--- src/rtl/simple_proc_pkg.sv ---
// simple_proc_pkg
// Shared types and constants for the simple processor control unit.
//   opcode_t : 3-bit instruction opcodes (mv, mvi, add, sub)
//   tstep_t  : timestep encoding T0..T3
//   IW       : instruction width (III XXX YYY)
//   NREG     : number of general registers R0..R(NREG-1)
//   SEL_DIN / SEL_G : bus mux selects for DIN and the G register
package simple_proc_pkg;

  localparam int IW   = 9;
  localparam int NREG = 6;

  localparam logic [2:0] SEL_DIN = 3'd6;
  localparam logic [2:0] SEL_G   = 3'd7;

  typedef enum logic [2:0] {
    OP_MV  = 3'b000,
    OP_MVI = 3'b001,
    OP_ADD = 3'b010,
    OP_SUB = 3'b011
  } opcode_t;

  typedef enum logic [1:0] {
    T0 = 2'd0,
    T1 = 2'd1,
    T2 = 2'd2,
    T3 = 2'd3
  } tstep_t;

endpackage

--- src/rtl/simple_proc_ctrl_regsel_dec.sv ---
// regsel_dec
// Combinational 3-bit register index to NREG-wide one-hot write enable.
// Ports:
//   en           : in  1    - gates every output bit
//   idx          : in  3    - register index
//   onehot       : out NREG - one-hot enable (all zero when en=0 or idx out of range)
//   out_of_range : out 1    - idx does not name an existing register
module regsel_dec
  import simple_proc_pkg::*;
(
  input  logic            en,
  input  logic [2:0]      idx,
  output logic [NREG-1:0] onehot,
  output logic            out_of_range
);

  genvar gi;
  generate
    for (gi = 0; gi < NREG; gi++) begin : g_bit
      assign onehot[gi] = en && (idx == 3'(gi));
    end
  endgenerate

  assign out_of_range = (idx >= 3'(NREG));

endmodule

--- src/rtl/simple_proc_ctrl.sv ---
// simple_proc_ctrl
// Control unit for the simple processor datapath. Latches a 9-bit
// instruction from DIN on Run (in T0) and steps T0..T3, driving the bus
// select and the register / accumulator / ALU enables for each step.
// Optional build macro SIMPLE_PROC_ILLEGAL_EN adds Illegal and IllegalSticky.
// Ports:
//   Clock         : in  1    - system clock
//   Reset         : in  1    - synchronous active-high reset
//   Run           : in  1    - start request, sampled only in T0
//   DIN           : in  IW   - instruction word / mvi immediate
//   BusSel        : out 3    - bus mux select (0..5 = R0..R5, 6 = DIN, 7 = G)
//   Rin           : out NREG - one-hot register write enable
//   Ain, Gin      : out 1    - ALU operand / result register load
//   AddSub        : out 1    - 0 = add, 1 = subtract
//   IRin          : out 1    - instruction register load strobe
//   Done          : out 1    - pulse on the final step of an instruction
//   Illegal       : out 1    - (macro only) pulses with Done on illegal decode
//   IllegalSticky : out 1    - (macro only) set by an illegal decode until Reset
// IW and NREG are fixed in simple_proc_pkg.
module simple_proc_ctrl
  import simple_proc_pkg::*;
(
  input  logic            Clock,
  input  logic            Reset,
  input  logic            Run,
  input  logic [IW-1:0]   DIN,
  output logic [2:0]      BusSel,
  output logic [NREG-1:0] Rin,
  output logic            Ain,
  output logic            Gin,
  output logic            AddSub,
  output logic            IRin,
  output logic            Done
`ifdef SIMPLE_PROC_ILLEGAL_EN
  ,
  output logic            Illegal,
  output logic            IllegalSticky
`endif
);

  tstep_t        state_reg, state_next;
  logic [IW-1:0] ir_reg;

  logic [2:0] op, x, y;
  logic       x_bad, y_bad, illegal_dec;
  logic       rin_en;

  assign op = ir_reg[IW-1:6];
  assign x  = ir_reg[5:3];
  assign y  = ir_reg[2:0];

  // Rin always targets the X field; the decoder also reports X out of range.
  regsel_dec u_regsel (
    .en           (rin_en),
    .idx          (x),
    .onehot       (Rin),
    .out_of_range (x_bad)
  );

  assign y_bad = (y >= 3'(NREG));

  always_comb begin
    illegal_dec = 1'b1;
    case (op)
      OP_MV:          illegal_dec = x_bad || y_bad;
      OP_MVI:         illegal_dec = x_bad;
      OP_ADD, OP_SUB: illegal_dec = x_bad || y_bad;
      default:        illegal_dec = 1'b1;
    endcase
  end

  always_ff @(posedge Clock) begin
    if (Reset) begin
      state_reg <= T0;
      ir_reg    <= '0;
    end else begin
      state_reg <= state_next;
      if (IRin) ir_reg <= DIN;
    end
  end

  always_comb begin
    state_next = state_reg;
    BusSel     = 3'd0;
    rin_en     = 1'b0;
    Ain        = 1'b0;
    Gin        = 1'b0;
    AddSub     = 1'b0;
    IRin       = 1'b0;
    Done       = 1'b0;
    case (state_reg)
      T0: begin
        IRin = Run;
        if (Run) state_next = T1;
      end
      T1: begin
        if (illegal_dec) begin
          // Illegal instructions retire as no-ops: Done only, no enables.
          Done       = 1'b1;
          state_next = T0;
        end else begin
          case (op)
            OP_MV: begin
              BusSel     = y;
              rin_en     = 1'b1;
              Done       = 1'b1;
              state_next = T0;
            end
            OP_MVI: begin
              BusSel     = SEL_DIN;
              rin_en     = 1'b1;
              Done       = 1'b1;
              state_next = T0;
            end
            OP_ADD, OP_SUB: begin
              BusSel     = x;
              Ain        = 1'b1;
              state_next = T2;
            end
            default: begin
              Done       = 1'b1;
              state_next = T0;
            end
          endcase
        end
      end
      T2: begin
        BusSel     = y;
        Gin        = 1'b1;
        AddSub     = ir_reg[6];  // low opcode bit distinguishes sub from add
        state_next = T3;
      end
      T3: begin
        BusSel     = SEL_G;
        rin_en     = 1'b1;
        Done       = 1'b1;
        state_next = T0;
      end
    endcase
  end

`ifdef SIMPLE_PROC_ILLEGAL_EN
  logic illegal_now;
  logic sticky_reg;

  assign illegal_now = (state_reg == T1) && illegal_dec;

  always_ff @(posedge Clock) begin
    if (Reset)            sticky_reg <= 1'b0;
    else if (illegal_now) sticky_reg <= 1'b1;
  end

  assign Illegal       = illegal_now;
  assign IllegalSticky = sticky_reg;
`endif

endmodule

--- config.mk ---
export PLATFORM = asap7
export DESIGN_NAME = simple_proc_ctrl
export DESIGN_NICKNAME = d
export VERILOG_FILES = /design/src/rtl/simple_proc_pkg.sv /design/src/rtl/simple_proc_ctrl_regsel_dec.sv /design/src/rtl/simple_proc_ctrl.sv
export SDC_FILE = /design/constraint.sdc
export NUM_CORES = 1
export LEC_CHECK = 0
export ABC_AREA = 1
export CORE_MARGIN = 1
export CORE_UTILIZATION = 45
export CORNER = WC
export CTS_BUF_LIST = BUFx16f_ASAP7_75t_R
export DETAILED_ROUTE_END_ITERATION = 16
export DONT_BUFFER_PORTS = 1
export PLACE_DENSITY = 0.69
export SYNTH_ARGS = -nofsm -noshare
export SYNTH_HDL_FRONTEND = slang
export SYNTH_HIERARCHICAL = 1
export SYNTH_MINIMUM_KEEP_SIZE = 0
export SYNTH_SLANG_ARGS = --single-unit
--- constraint.sdc ---
# times in ps, capacitances in fF
create_clock -name Clock -period 350 [get_ports Clock]
set_clock_uncertainty 20 [all_clocks]
set_input_delay 35 -clock Clock [delete_from_list [all_inputs] [get_ports Clock]]
set_output_delay 35 -clock Clock [all_outputs]
set_load 0.5 [all_outputs]
### After elaboration in Yosys (flattened, before gate mapping)

Cells that the tools add are included.
W data, S select, Z words.

* register bits: 11
* input port bits: 12
* output and inout bits: 14
* logic and storage cells: 49

* magnitude comparators: 2
* eq/ne operators: 12
* mux-type cells: 20
* reduce and logical (&&, ||, !) cells: 13

Operators by type and width (number)
* $pmux W3 S3: 2
* $eq A3 B2 Y1 const B: 4
* $mux W1: 10
* $pmux W2 S4: 1
* $eq A3 B1 Y1 const B: 2
* $eq A3 B3 Y1 const B: 2
* $ge A3 B3 Y1 const B: 2
* $logic_and A1 B1 Y1: 6
* $logic_not A3 Y1: 2
* $mux W2: 3
* $pmux W1 S2: 3
* $eq A2 B2 Y1 const B: 2
* $reduce_or A2 Y1: 2
* $mux W3: 1
* $reduce_or A3 Y1: 1
* $eq A2 B1 Y1 const B: 1
* $logic_not A2 Y1: 1
* $ne A2 B2 Y1 const B: 1
* $logic_or A1 B1 Y1: 1

### Logic depth before layout (Yosys ltp)

Gate-level depths: netlist of run 1.

* depth after elaboration: 6
* mapped depth: 8
* depth with buffers taken out: 8

### Hierarchy

The synthesis of run 1 kept the hierarchy.

Modules (own cells, without submodules)
* simple_proc_ctrl: instances 1, cells each 96, area each 11.008 µm², seq. area each 3.208 µm²
* regsel_dec: instances 1, cells each 16, area each 1.531 µm², seq. area each 0.000 µm²

### Least setup slack after synthesis of run 1

No wires, ideal clock.

* kind: reg-to-output
* start point: reg ir_reg[4]
* end point: out Rin[0]
* arrival: 336.8 ps
* data required time: 295.0 ps
* setup slack: -41.8 ps
* stages on the path, launching flop included: 9
* path buffers: 0
* cells stage by stage: DFFHQNx1 INVx1 AND2x2 INVx1 NAND2x1 AOI21x1 OA21x2 NAND2x2 NOR2x1

* cells in the longest elaborated chain, start to end: 6
* elaborated cells between the ends (all ways): 7
* classes of those cells: 1 x order compare; 3 x mux; 3 x reduce/logical

RTL lines
* start, declared: line simple_proc_ctrl.sv:42 `logic [IW-1:0] ir_reg;`
* start signal, assigned: line simple_proc_ctrl.sv:75 `ir_reg <= '0;`
* start signal, assigned: line simple_proc_ctrl.sv:78 `if (IRin) ir_reg <= DIN;`
* $ge A3 B3 Y1 (*): line simple_proc_ctrl_regsel_dec.sv:24 `assign out_of_range = (idx >= 3'(NREG));`
* named net x_bad: line simple_proc_ctrl.sv:45 `logic x_bad, y_bad, illegal_dec;`
* $logic_or A1 B1 Y1: line simple_proc_ctrl.sv:65, simple_proc_ctrl.sv:67
* $pmux W1 S2 (*): line simple_proc_ctrl.sv:64 `case (op)`
* $mux W1 (*): line simple_proc_ctrl.sv:97 `if (illegal_dec) begin`
* $pmux W1 S2 (*): line simple_proc_ctrl.sv:91 `case (state_reg)`
* named net rin_en: line simple_proc_ctrl.sv:46 `logic rin_en;`
* $logic_and A1 B1 Y1 (*): line simple_proc_ctrl_regsel_dec.sv:20 `assign onehot[gi] = en && (idx == 3'(gi));`
* end, declared: line simple_proc_ctrl.sv:28 `output logic [NREG-1:0] Rin,`

The timed path passes the listed nets; every way through them passes the cells marked *.

### Final worst setup path of run 1

* start point: reg ir_reg[5]
* end point: out Done

* cells in the longest elaborated chain, start to end: 5

RTL lines
* $ge A3 B3 Y1 (*): line simple_proc_ctrl_regsel_dec.sv:24
* named net x_bad: line simple_proc_ctrl.sv:45
* $logic_or A1 B1 Y1: line simple_proc_ctrl.sv:65, simple_proc_ctrl.sv:67
* $pmux W1 S2 (*): line simple_proc_ctrl.sv:64
* $mux W1 (*): line simple_proc_ctrl.sv:97
* $pmux W1 S2 (*): line simple_proc_ctrl.sv:91
* end, declared: line simple_proc_ctrl.sv:33 `output logic Done`

Marks and branches as above.

==> summary.md, run 1 <==
| Metric | Value |
|---|---|
| Critical path startpoint | ir_reg[5]$_SDFFE_PP0P_ |
| Final worst path period need | 382 ps |
| # diodes | 0 |
| Wire per inst | 1.19 µm |
| Status | complete, but fails checks |
| Die span in x | 7.28 µm |
| Final nets | 154 |
| Final Cell Area | 16.3 µm² |
| Power Density | 7950 mW/mm² |
| Clock H-tree levels | 1 |
| Worst path slowest cell | DFFHQNx1 |
| Yosys cell types | 20 |
| Total clock sinks | 11 |
| Final Max Slew Viols | 0 |
| CP delay by family, top | simple AND/OR/NAND/NOR gates |
| CP endpoint kind | output pin |
| Iter 0 DRT Violations | 4 |
| Yosys warnings | 33 |
| Mapped Area | 12.5 µm² |
| Row Count | 19 |
| Setup CP Type | flip-flop to output pin |
| Worst-path fanout max | 3 |
| Hold_ws | 18.2 ps |
| Antenna viol nets, final | 0 |
| GRT M4 Usage | 0.0309 |
| Final core occ | 0.606 |
| Hold wc startpoint | DIN[8] |
| Vias in the first global route | 916 |
| Grt ovf | 0 |
| Clock transition at path regs | 12 ps |
| CTS tree | built |
| Failing checks | negative setup slack |
| Maxcap violations | 0 |
| Crit path DAT | 327 ps |
| Global routing M2 resource utilization | 0.0983 |
| Die area | 53.0 µm² |
| Worst setup SP type | flip-flop |
| Total core area | 26.9 µm² |
| Setup slack after layout | -31.7 ps |
| Top Ports | 26 |
| Peak supply drop | 5.06 mV |
| Starting Density | 0.467 |
| Worst EP required | 295 ps |
| 1st-pass router iterations | 2 |
| Post-DP Area | 13.6 µm² |
| Via Count | 892 |
| Mapped Nets | 124 |
| Largest net degree at the start of global routing | 20 |
| First-pass GRT wire length | 348 µm |
| Relative slew slack | 0.391 |
| FF+latch area | 3.21 µm² |
| Chip height | 7.28 µm |
| Setup TNS | -271 ps |
| Post-Syn Instances | 112 |
| Fin crit share | 1.09 |
| Final hold viol count | 0 |
| Worst Path Buf+Inv | 3 |
| Leakage | 0.191 µW |
| GR M3 Demand/Resource | 0.104 |
| Post-synthesis register bit count | 11 |
| DRC viols | 0 |
| Critical Path, Cell by Cell | INVx2 > AND2x4 > INVx2 > NAND2x1 > AOI21x1 > BUFx2 > NAND2x2 > AND2x4 |
| Proportion of layout cells with a drive suffix above 1 | 0.397 |
| Worst hold path class | input pin to flip-flop |
| Syn-to-layout area delta | 29.8% |
| RSZ-0062 raised after global routing | yes |
| CTS Buf Count | 3 |
| # port buffers | 0 |
| Max reg flops | 9 |
| Number of setup violations in the final report | 11 |
| Worst Tran Pin Value | 195 ps |
| Area of the multi-input gates | 7.20 µm² |
| Hpwl dp | 166 µm |
| FF-to-FF Start | state_reg[0]$_SDFFE_PP0P_ |
| Fill count | 153 |
| Seq/Total Area, Yosys | 0.256 |
| GPL Wtd Cong | 0.461 |
| Mapped Avg Cell Area | 0.112 µm² |
| Dpl ws | 20.8 ps |
| FMAX | 2620 MHz |
| Top FF cell, synth | DFFHQNx1 |
| Longest Clk Path Bufs | 2 |
| Async SR Flop Fraction | 0 |
| CP max stage delay | 83 ps |
| Post-Route WL | 213 µm |
| Clock Root Buffer | BUFx16f |
| Global route hottest layer | M3 |
| GR Util All Layers | 0.0544 |
| Vias/cell | 4.98 |
| Clock latency on the worst-skew pair | 49 ps |
-- cell usage in the layout, fill, tap and decap left out, drive strengths merged --
master  instances
AOI21          11
BUF            33
OA211           1
OA21            5
NAND2          11
AND2            4
AND3            2
OAI21          15
DFFHQN         11
INV            31
NOR2           14
NOR3            3
-- synth_stat cells, types with 2 or more instances --
library cell / instances / share of area
DFFHQNx1: 11 / 0.26
NAND2x2: 4 / 0.047
OAI21x1: 15 / 0.14
NOR3x1: 3 / 0.038
INVx2: 4 / 0.019
AND2x2: 3 / 0.021
OA21x2: 5 / 0.041
AOI21x1: 11 / 0.10
BUFx6f: 2 / 0.023
AND3x1: 2 / 0.014
NOR2x1: 14 / 0.098
INVx1: 24 / 0.084
NAND2x1: 7 / 0.049
-- final timing paths --
| check | endpoint | slack, ps | cells after the start |
|---|---|---|---|
| max reg2reg | ir_reg[3]$_SDFFE_PP0P_ | 41 | 4 |
| min reg2reg | ir_reg[0]$_SDFFE_PP0P_ | 89 | 3 |
| max | Done | -32 | 8 |
| min | ir_reg[8]$_SDFFE_PP0P_ | 18 | 4 |
-- per-stage QoR --
stage	power, µW	instances
after floorplan	63.9	112
after global placement	65.5	153
after detailed placement	65.9	153
after CTS	129	178
after global routing	133	179
final	129	179
-- repair_timing --
action | CTS | global route
setup buffers | 2 | 1
resized for setup | 0 | 1
hold buffers | 19 | 0
hold endpoints to repair | 10 | 0
setup endpoints to repair | 11 | 11
-- tightest hold or removal path: stages --
cell and delay [ps]:
BUFx2 23, INVx1 10, BUFx2 24, AOI21x1 12
-- routing by layer --
metal  routed length [µm]  vias up  share of wire
M4                     20       18          0.094
M6                      0        0              0
M2                     75      443           0.35
M3                     99       35           0.46
M7                      0        -              0
M1                      -      396              -
M5                     18        0          0.085
-- final cells by class --
| class | count | share of cell area |
|---|---|---|
| Timing Repair Buffer | 30 | 0.139 |
| Clock buffer | 3 | 0.0591 |
| Inverter | 30 | 0.0914 |
| Multi-Input combinational cell | 66 | 0.443 |
| Clock inverter | 1 | 0.00269 |
| Sequential cell | 11 | 0.197 |
| Tap cell | 38 | 0.0681 |
-- where the power goes --
part	internal (µW)	switching (µW)	total, µW
registers	33.5	2.67	36.2
logic	13.6	19.0	32.8
clock network	46.6	13.8	60.5
total	93.7	35.5	129
-- kinds of logic after synthesis --
logic type | count (synthesis) | synth area share
DFF | 11 | 0.256
and+or+nand+nor | 34 | 0.278
buffers and inverters | 35 | 0.174
AOI/OAI and AO/OA | 32 | 0.292
Note: power is estimated with default switching activity, not from simulation.
==> run 2, diff against run 1 <==
--- a/config.mk
+++ b/config.mk
@@ -6,5 +6,4 @@
 export NUM_CORES = 1
 export LEC_CHECK = 0
-export ABC_AREA = 1
 export CORE_MARGIN = 1
 export CORE_UTILIZATION = 45
--- a/constraint.sdc
+++ b/constraint.sdc
@@ -4,3 +4,3 @@
 set_input_delay 35 -clock Clock [delete_from_list [all_inputs] [get_ports Clock]]
 set_output_delay 35 -clock Clock [all_outputs]
-set_load 0.5 [all_outputs]
+set_load 5 [all_outputs]
==> summary.md, run 2 <==
| Metric | Value |
|---|---|
| Total core area | 22.3 µm² (-17%) |
| GR Util All Layers | 0.0605 (+0.00610) |
| # diodes | 0 (unchanged) |
| Worst setup SP type | flip-flop |
| Post-synth top cells | DFFHQNx1 (11), OA211x2 (11), INVx1 (10) |
| Async SR Flop Fraction | 0 (unchanged) |
| Top Ports | 26 (unchanged) |
| Clock latency on the worst-skew pair | 48 ps (about the same) |
| Most frequent cells in the layout | BUFx2 (31), OA211x2 (11), DFFHQNx1 (11) |
| Chip height | 6.91 µm (-5.1%) |
| Area leader, netlist | DFFHQNx1 |
| Share of the synthesized area in the top cell type | 0.296 (+0.0403) |
| Mapped Nets | 102 (-18%) |
| GPL Wtd Cong | 0.492 (+6.8%) |
| Final worst path period need | 410 ps (+28.6 ps) |
| Simple-gate share of the synthesized area | 0.269 (-0.00873) |
| Worst-path fanout max | 6 (+3) |
| Worst R2R Setup Slack | 12 ps (-30 ps) |
| Vias/cell | 5.79 (+16%) |
| Area of the multi-input gates | 6.17 µm² (-14%) |
| Clock transition at path regs | 12 ps (about the same) |
| Power Density | 8220 mW/mm² (+3.3%) |
| # port buffers | 0 (unchanged) |
| Clock Root Buffer | BUFx16f |
| Relative slew slack | 0.729 (+0.338) |
| Starting Density | 0.486 (+0.0190) |
| Iter 0 DRT Violations | 33 (+29) |
| Mapped Area | 10.8 µm² (-14%) |
| Final Cell Area | 15.1 µm² (-7.3%) |
| Fill count | 113 (-26%) |
| Vias in the first global route | 853 (-6.9%) |
| Wire per inst | 1.50 µm (+26%) |
| Hpwl dp | 173 µm (+4.5%) |
| DRC viols | 0 (unchanged) |
| Post-Syn Instances | 90 (-20%) |
| Leakage | 0.210 µW (+10%) |
| Adder-cell share of the synthesized area | 0 (unchanged) |
| Yosys warnings | 33 (unchanged) |
| Via Count | 886 (-0.67%) |
| Worst path slowest cell | DFFHQNx1 |
| Final Max Slew Viols | 0 (unchanged) |
| Crit path DAT | 355 ps (+29 ps) |
| FMAX | 2440 MHz (-7.0%) |
| Setup CP Type | flip-flop to output pin |
| Maxcap violations | 0 (unchanged) |
| RSZ-0062 raised after global routing | yes |
| CP delay by family, top | simple AND/OR/NAND/NOR gates |
| FF+latch area | 3.21 µm² (unchanged) |
| Yosys cell types | 28 (+40%) |
| Worst Tran Pin Value | 86.7 ps (-108 ps) |
| Seq/Total Area, Yosys | 0.296 (+0.0403) |
| CTS Buf Count | 3 (unchanged) |
| Critical path's most frequent cell | INVx2 |
| Largest family of logic cells by synthesized area | simple AND/OR/NAND/NOR gates |
| Final core occ | 0.676 (+0.0709) |
| Proportion of layout cells with a drive suffix above 1 | 0.672 (+0.275) |
| Grt ovf | 0 (unchanged) |
| Worst Path Buf+Inv | 2 (-1) |
| Peak supply drop | 3.62 mV (-28%) |
| Post-synthesis xor/xnor area fraction | 0 (unchanged) |
| Die span in x | 6.91 µm (-5.1%) |
| Compound-Gate Fraction of Synth Area | 0.250 (-0.0415) |
| CP endpoint kind | output pin |
| CP max stage delay | 82 ps (about the same) |
| Critical Path, Cell by Cell | INVx2 > AND2x4 > INVx2 > AND4x1 > OA21x2 > AND4x2 |
| Worst EP required | 295 ps (about the same) |
| Number of setup violations in the final report | 11 (unchanged) |
| CTS tree | built |
| First-pass GRT wire length | 379 µm (+8.9%) |
| Setup slack after layout | -60.4 ps (-28.6 ps) |
| Post-Route WL | 230 µm (+8.0%) |
| Final hold viol count | 0 (unchanged) |
| Top FF cell, synth | DFFHQNx1 |
| Post-DP Area | 12.6 µm² (-7.4%) |
| Clock H-tree levels | 1 (unchanged) |
| Row Count | 17 (-2) |
| Commonest non-fill, non-tap cell in the layout | BUFx2 |
| Total clock sinks | 11 (unchanged) |
| Worst hold path class | input pin to flip-flop |
| Main area contributors after synthesis | DFFHQNx1 (30%), OA211x2 (12%), BUFx2 (6.1%) |
| Failing checks | negative setup slack |
| Max reg flops | 9 (unchanged) |
| Mapped Avg Cell Area | 0.120 µm² (+7.5%) |
| Syn-to-layout area delta | 39.3% |
| Die area | 47.7 µm² (-10%) |
| Longest Clk Path Bufs | 2 (unchanged) |
| 1st-pass router iterations | 4 (+2) |
| Fin crit share | 1.17 (+0.0818) |
| Post-synthesis register bit count | 11 (unchanged) |
| Antenna viol nets, final | 0 (unchanged) |
| Final nets | 132 (-14%) |
| Status | complete, but fails checks |
| Largest net degree at the start of global routing | 11 (-45%) |
run 2: cell types whose count changed after synthesis, sizes merged, moves of 5 or more:
cell,delta
OR2,+6
AND4,+6
AOI21,-10
NOR2,-13
INV,-15
OAI21,-13
BUF,+7
OA211,+10
NAND2,-5
run 2: cell families (layout without fill, tap and decap cells):
kind of cell / Yosys count / in the layout
flops: 11 / 11
compound gates: 23 / 23
simple gates: 29 / 29
buf+inv: 27 / 56
run 2: path summary, 6_finish.rpt:
path,startpoint,endpoint,cells after the start
setup / recovery,ir_reg[4]$_SDFFE_PP0P_,Rin[3],6
hold / removal,Reset,state_reg[1]$_SDFFE_PP0P_,3
setup reg to reg,state_reg[0]$_SDFFE_PP0P_,ir_reg[0]$_SDFFE_PP0P_,5
hold reg to reg,ir_reg[3]$_SDFFE_PP0P_,ir_reg[3]$_SDFFE_PP0P_,2
run 2: metal layers:
| metal | wire length (µm) | track usage | vias to the layer above | share of wire |
|---|---|---|---|---|
| M2 | 78 | 0.115 | 465 | 0.34 |
| M6 | 0 | 0 | 0 | 0 |
| M1 | - | - | 359 | - |
| M4 | 15 | 0.0257 | 19 | 0.065 |
| M3 | 124 | 0.131 | 43 | 0.54 |
| M5 | 12 | 0.0219 | 0 | 0.052 |
| M7 | 0 | 0 | - | 0 |
run 2: final cells by class:
cell class / count / area share
Tap cell: 34 / 0.0657
Inverter: 15 / 0.0560
Clock buffer: 3 / 0.0638
Multi-Input combinational cell: 52 / 0.409
Sequential cell: 11 / 0.213
Timing Repair Buffer: 37 / 0.190
Clock inverter: 1 / 0.00290
run 2: tightest hold or removal path, delay by kind of cell:
family                 cells  cell delay, ps
buffers and inverters      2              49
AOI/OAI and AO/OA          1              12
run 2: power breakdown:
part / switching (µW) / internal (µW) / total, µW
clock: 13.8 / 46.6 / 60.4
combinational: 14.6 / 14.6 / 29.3
sequential: 1.53 / 32.7 / 34.3
total: 29.9 / 93.9 / 124
run 2: what timing repair did:
item,in CTS,in global routing
setup endpoints to repair,12,14
hold buffers,7,0
gates resized for setup,6,3
hold endpoints to repair,6,0
setup buffers,4,5
cloned,0,0
pin swaps,15,7
run 2: per-stage QoR:
stage	TNS [ps]	power [µW]	setup WS (ps)	hold WS, ps	instances
final	-462	124	-60.4	10.7	153
after global routing	-544	127	-67.2	11.0	153
after CTS	-453	123	-57.0	10.1	149
after detailed placement	-38.0	59.7	-9.23	7.87	134
after global placement	-21.3	59.4	-5.72	7.99	134
after floorplan	-270	57.6	-27.5	7.41	90
==> run 3, diff against run 2 <==
--- a/constraint.sdc
+++ b/constraint.sdc
@@ -4,3 +4,3 @@
 set_input_delay 35 -clock Clock [delete_from_list [all_inputs] [get_ports Clock]]
 set_output_delay 35 -clock Clock [all_outputs]
-set_load 5 [all_outputs]
+set_load 0.5 [all_outputs]
==> summary.md, run 3 (synthesized netlist as in run 2, its figures left out) <==
| Metric | Value |
|---|---|
| P_int | 92.8 µW (-1.2%) |
| First-pass GRT wire length | 375 µm (-1.1%) |
| Vias in the first global route | 868 (+1.8%) |
| Commonest non-fill, non-tap cell in the layout | BUFx2 |
| Total clock sinks | 11 (unchanged) |
| Setup slack after layout | -40.4 ps (+20.0 ps) |
| Clock H-tree levels | 1 (unchanged) |
| Row Count | 17 (unchanged) |
| GR Util All Layers | 0.0628 (+0.00226) |
| Sw Ratio | 0.225 (-0.0160) |
| Hpwl dp | 159 µm (-8.1%) |
| Fill count | 110 (-2.7%) |
| CTS Buf Count | 3 (unchanged) |
| Critical Path, Cell by Cell | INVx2 > AND2x4 > INVx3 > AND4x1 > OA21x2 > AND4x2 |
| Fin crit share | 1.12 (-0.0571) |
| Clock transition at path regs | 12 ps (about the same) |
| # port buffers | 0 (unchanged) |
| Via Count | 877 (-1.0%) |
| Number of setup violations in the final report | 9 (-2) |
| CP endpoint kind | output pin |
| CTS tree | built |
| DRC viols | 0 (unchanged) |
| Part of the power in registers | 0.286 (+0.009) |
| Crit path DAT | 335 ps (-20 ps) |
| Total core area | 22.3 µm² (unchanged) |
| Chip height | 6.91 µm (unchanged) |
| Starting Density | 0.486 (unchanged) |
| Longest Clk Path Bufs | 2 (unchanged) |
| Power Density | 8300 mW/mm² (+0.96%) |
| Final Max Slew Viols | 0 (unchanged) |
| Worst hold path class | input pin to flip-flop |
| Clock latency on the worst-skew pair | 49 ps (about the same) |
| Final worst path period need | 390 ps (-20.0 ps) |
| Most frequent cells in the layout | BUFx2 (27), OA211x2 (11), DFFHQNx1 (11) |
| Worst Tran Pin Value | 82.0 ps (-4.74 ps) |
| Wire per inst | 1.61 µm (+6.8%) |
| Max reg flops | 9 (unchanged) |
| Vias/cell | 5.97 (+3.0%) |
| Proportion of layout cells with a drive suffix above 1 | 0.646 (-0.0263) |
| FMAX | 2560 MHz (+5.1%) |
| Failing checks | negative setup slack |
| Hold_ws | 11.0 ps (+0.248 ps) |
| Maxcap violations | 0 (unchanged) |
| RSZ-0062 raised after global routing | yes |
| Worst-path fanout max | 6 (unchanged) |
| Net switching power figure | 27.0 µW (-9.6%) |
| Leakage | 0.197 µW (-6.2%) |
| Worst path slowest cell | DFFHQNx1 |
| CP delay by family, top | simple AND/OR/NAND/NOR gates |
| Tot Pwr | 120 µW (-3.2%) |
| # diodes | 0 (unchanged) |
| Setup CP Type | flip-flop to output pin |
| Top Ports | 26 (unchanged) |
| Relative slew slack | 0.744 (+0.0148) |
| 1st-pass router iterations | 4 (unchanged) |
| Iter 0 DRT Violations | 23 (-30%) |
| Final nets | 126 (-4.5%) |
| Worst EP required | 295 ps (about the same) |
| Peak supply drop | 3.30 mV (-8.8%) |
| GPL Wtd Cong | 0.486 (-1.3%) |
| Die area | 47.7 µm² (unchanged) |
| Largest net degree at the start of global routing | 11 (unchanged) |
| Antenna viol nets, final | 0 (unchanged) |
| Clock network power share | 0.504 (+0.017) |
| Worst Path Buf+Inv | 2 (unchanged) |
| Final hold viol count | 0 (unchanged) |
| Post-Route WL | 236 µm (+2.6%) |
| Clock Root Buffer | BUFx16f |
| CP max stage delay | 82 ps (about the same) |
| Syn-to-layout area delta | 33.5% |
| FF+latch area | 3.21 µm² (unchanged) |
| Combinational share of power | 0.210 (-0.026) |
| Area of the multi-input gates | 5.90 µm² (-4.3%) |
| Grt ovf | 0 (unchanged) |
| Worst setup SP type | flip-flop |
| Status | complete, but fails checks |
| Die span in x | 6.91 µm (unchanged) |
[run 3: changes by cell type in the layout (fill, tap and decap cells not counted), moves of 2 or more]
cell / previous run / this run
AND3x4: 3 / 0
BUFx6f: 1 / 3
AND3x2: 0 / 3
BUFx3: 4 / 1
BUFx2: 31 / 27
[run 3: repair_timing]
action                                  in CTS  in global routing
pin swaps                                   12                  6
endpoints found under the setup margin       9                 13
hold endpoints to repair                     6                  0
gates resized for setup                      4                  5
hold buffers                                 7                  0
setup buffers                                9                  3
gates cloned                                 0                  0
[run 3: power groups by stage]
stage	Sequential, µW	Clock [µW]	Combinational, µW
6_report	34.3	60.5	25.2
5_1_grt	34.5	61.8	26.4
4_1_cts	34.3	60.4	23.8
3_5_place_dp	34.9	0	19.8
3_3_place_gp	34.8	0	19.6
2_1_floorplan	35.3	0	19.3
[run 3: worst paths after layout]
path | from | to | slack, ps | depth (start not counted)
worst max-delay path | ir_reg[4]$_SDFFE_PP0P_ | Rin[2] | -40 | 6
worst min-delay path | Reset | state_reg[1]$_SDFFE_PP0P_ | 11 | 3
worst max register to register | state_reg[0]$_SDFFE_PP0P_ | ir_reg[3]$_SDFFE_PP0P_ | 3 | 5
worst min register to register | ir_reg[0]$_SDFFE_PP0P_ | ir_reg[0]$_SDFFE_PP0P_ | 116 | 2
[run 3: per-layer routing]
layer,track usage,wire [µm]
M7,0,0
M6,0,0
M5,0.0315,14
M4,0.0257,17
M3,0.137,123
M2,0.111,81
[run 3: worst reg2reg max path, stage by stage, from the launching register on]
cell	delay [ps]
DFFHQNx1	94
INVx5	16
OR3x2	72
BUFx6f	37
OR2x4	47
OA211x2	53
[run 3: final cells by class]
cell class                 count  area share
multi-input combinational     52       0.408
inverter                      15      0.0595
sequential                    11       0.222
tap                           34      0.0685
clock buffer                   3      0.0665
timing repair buffer          31       0.172
clock inverter                 1     0.00302
[run 3: metrics by stage]
| step | worst slack, ps | utilization | instance area, µm² | instances | setup TNS, ps |
|---|---|---|---|---|---|
| 2_1_floorplan | -26.7 | - | 10.9 | 90 | -123 |
| 3_3_place_gp | 8.57 | 0.521 | 11.6 | 125 | 0 |
| 3_5_place_dp | 5.39 | 0.521 | 11.6 | 125 | 0 |
| 4_1_cts | -36.3 | 0.633 | 14.1 | 144 | -257 |
| 5_1_grt | -51.4 | 0.648 | 14.5 | 147 | -383 |
| 6_report | -40.4 | 0.648 | 14.5 | 147 | -281 |
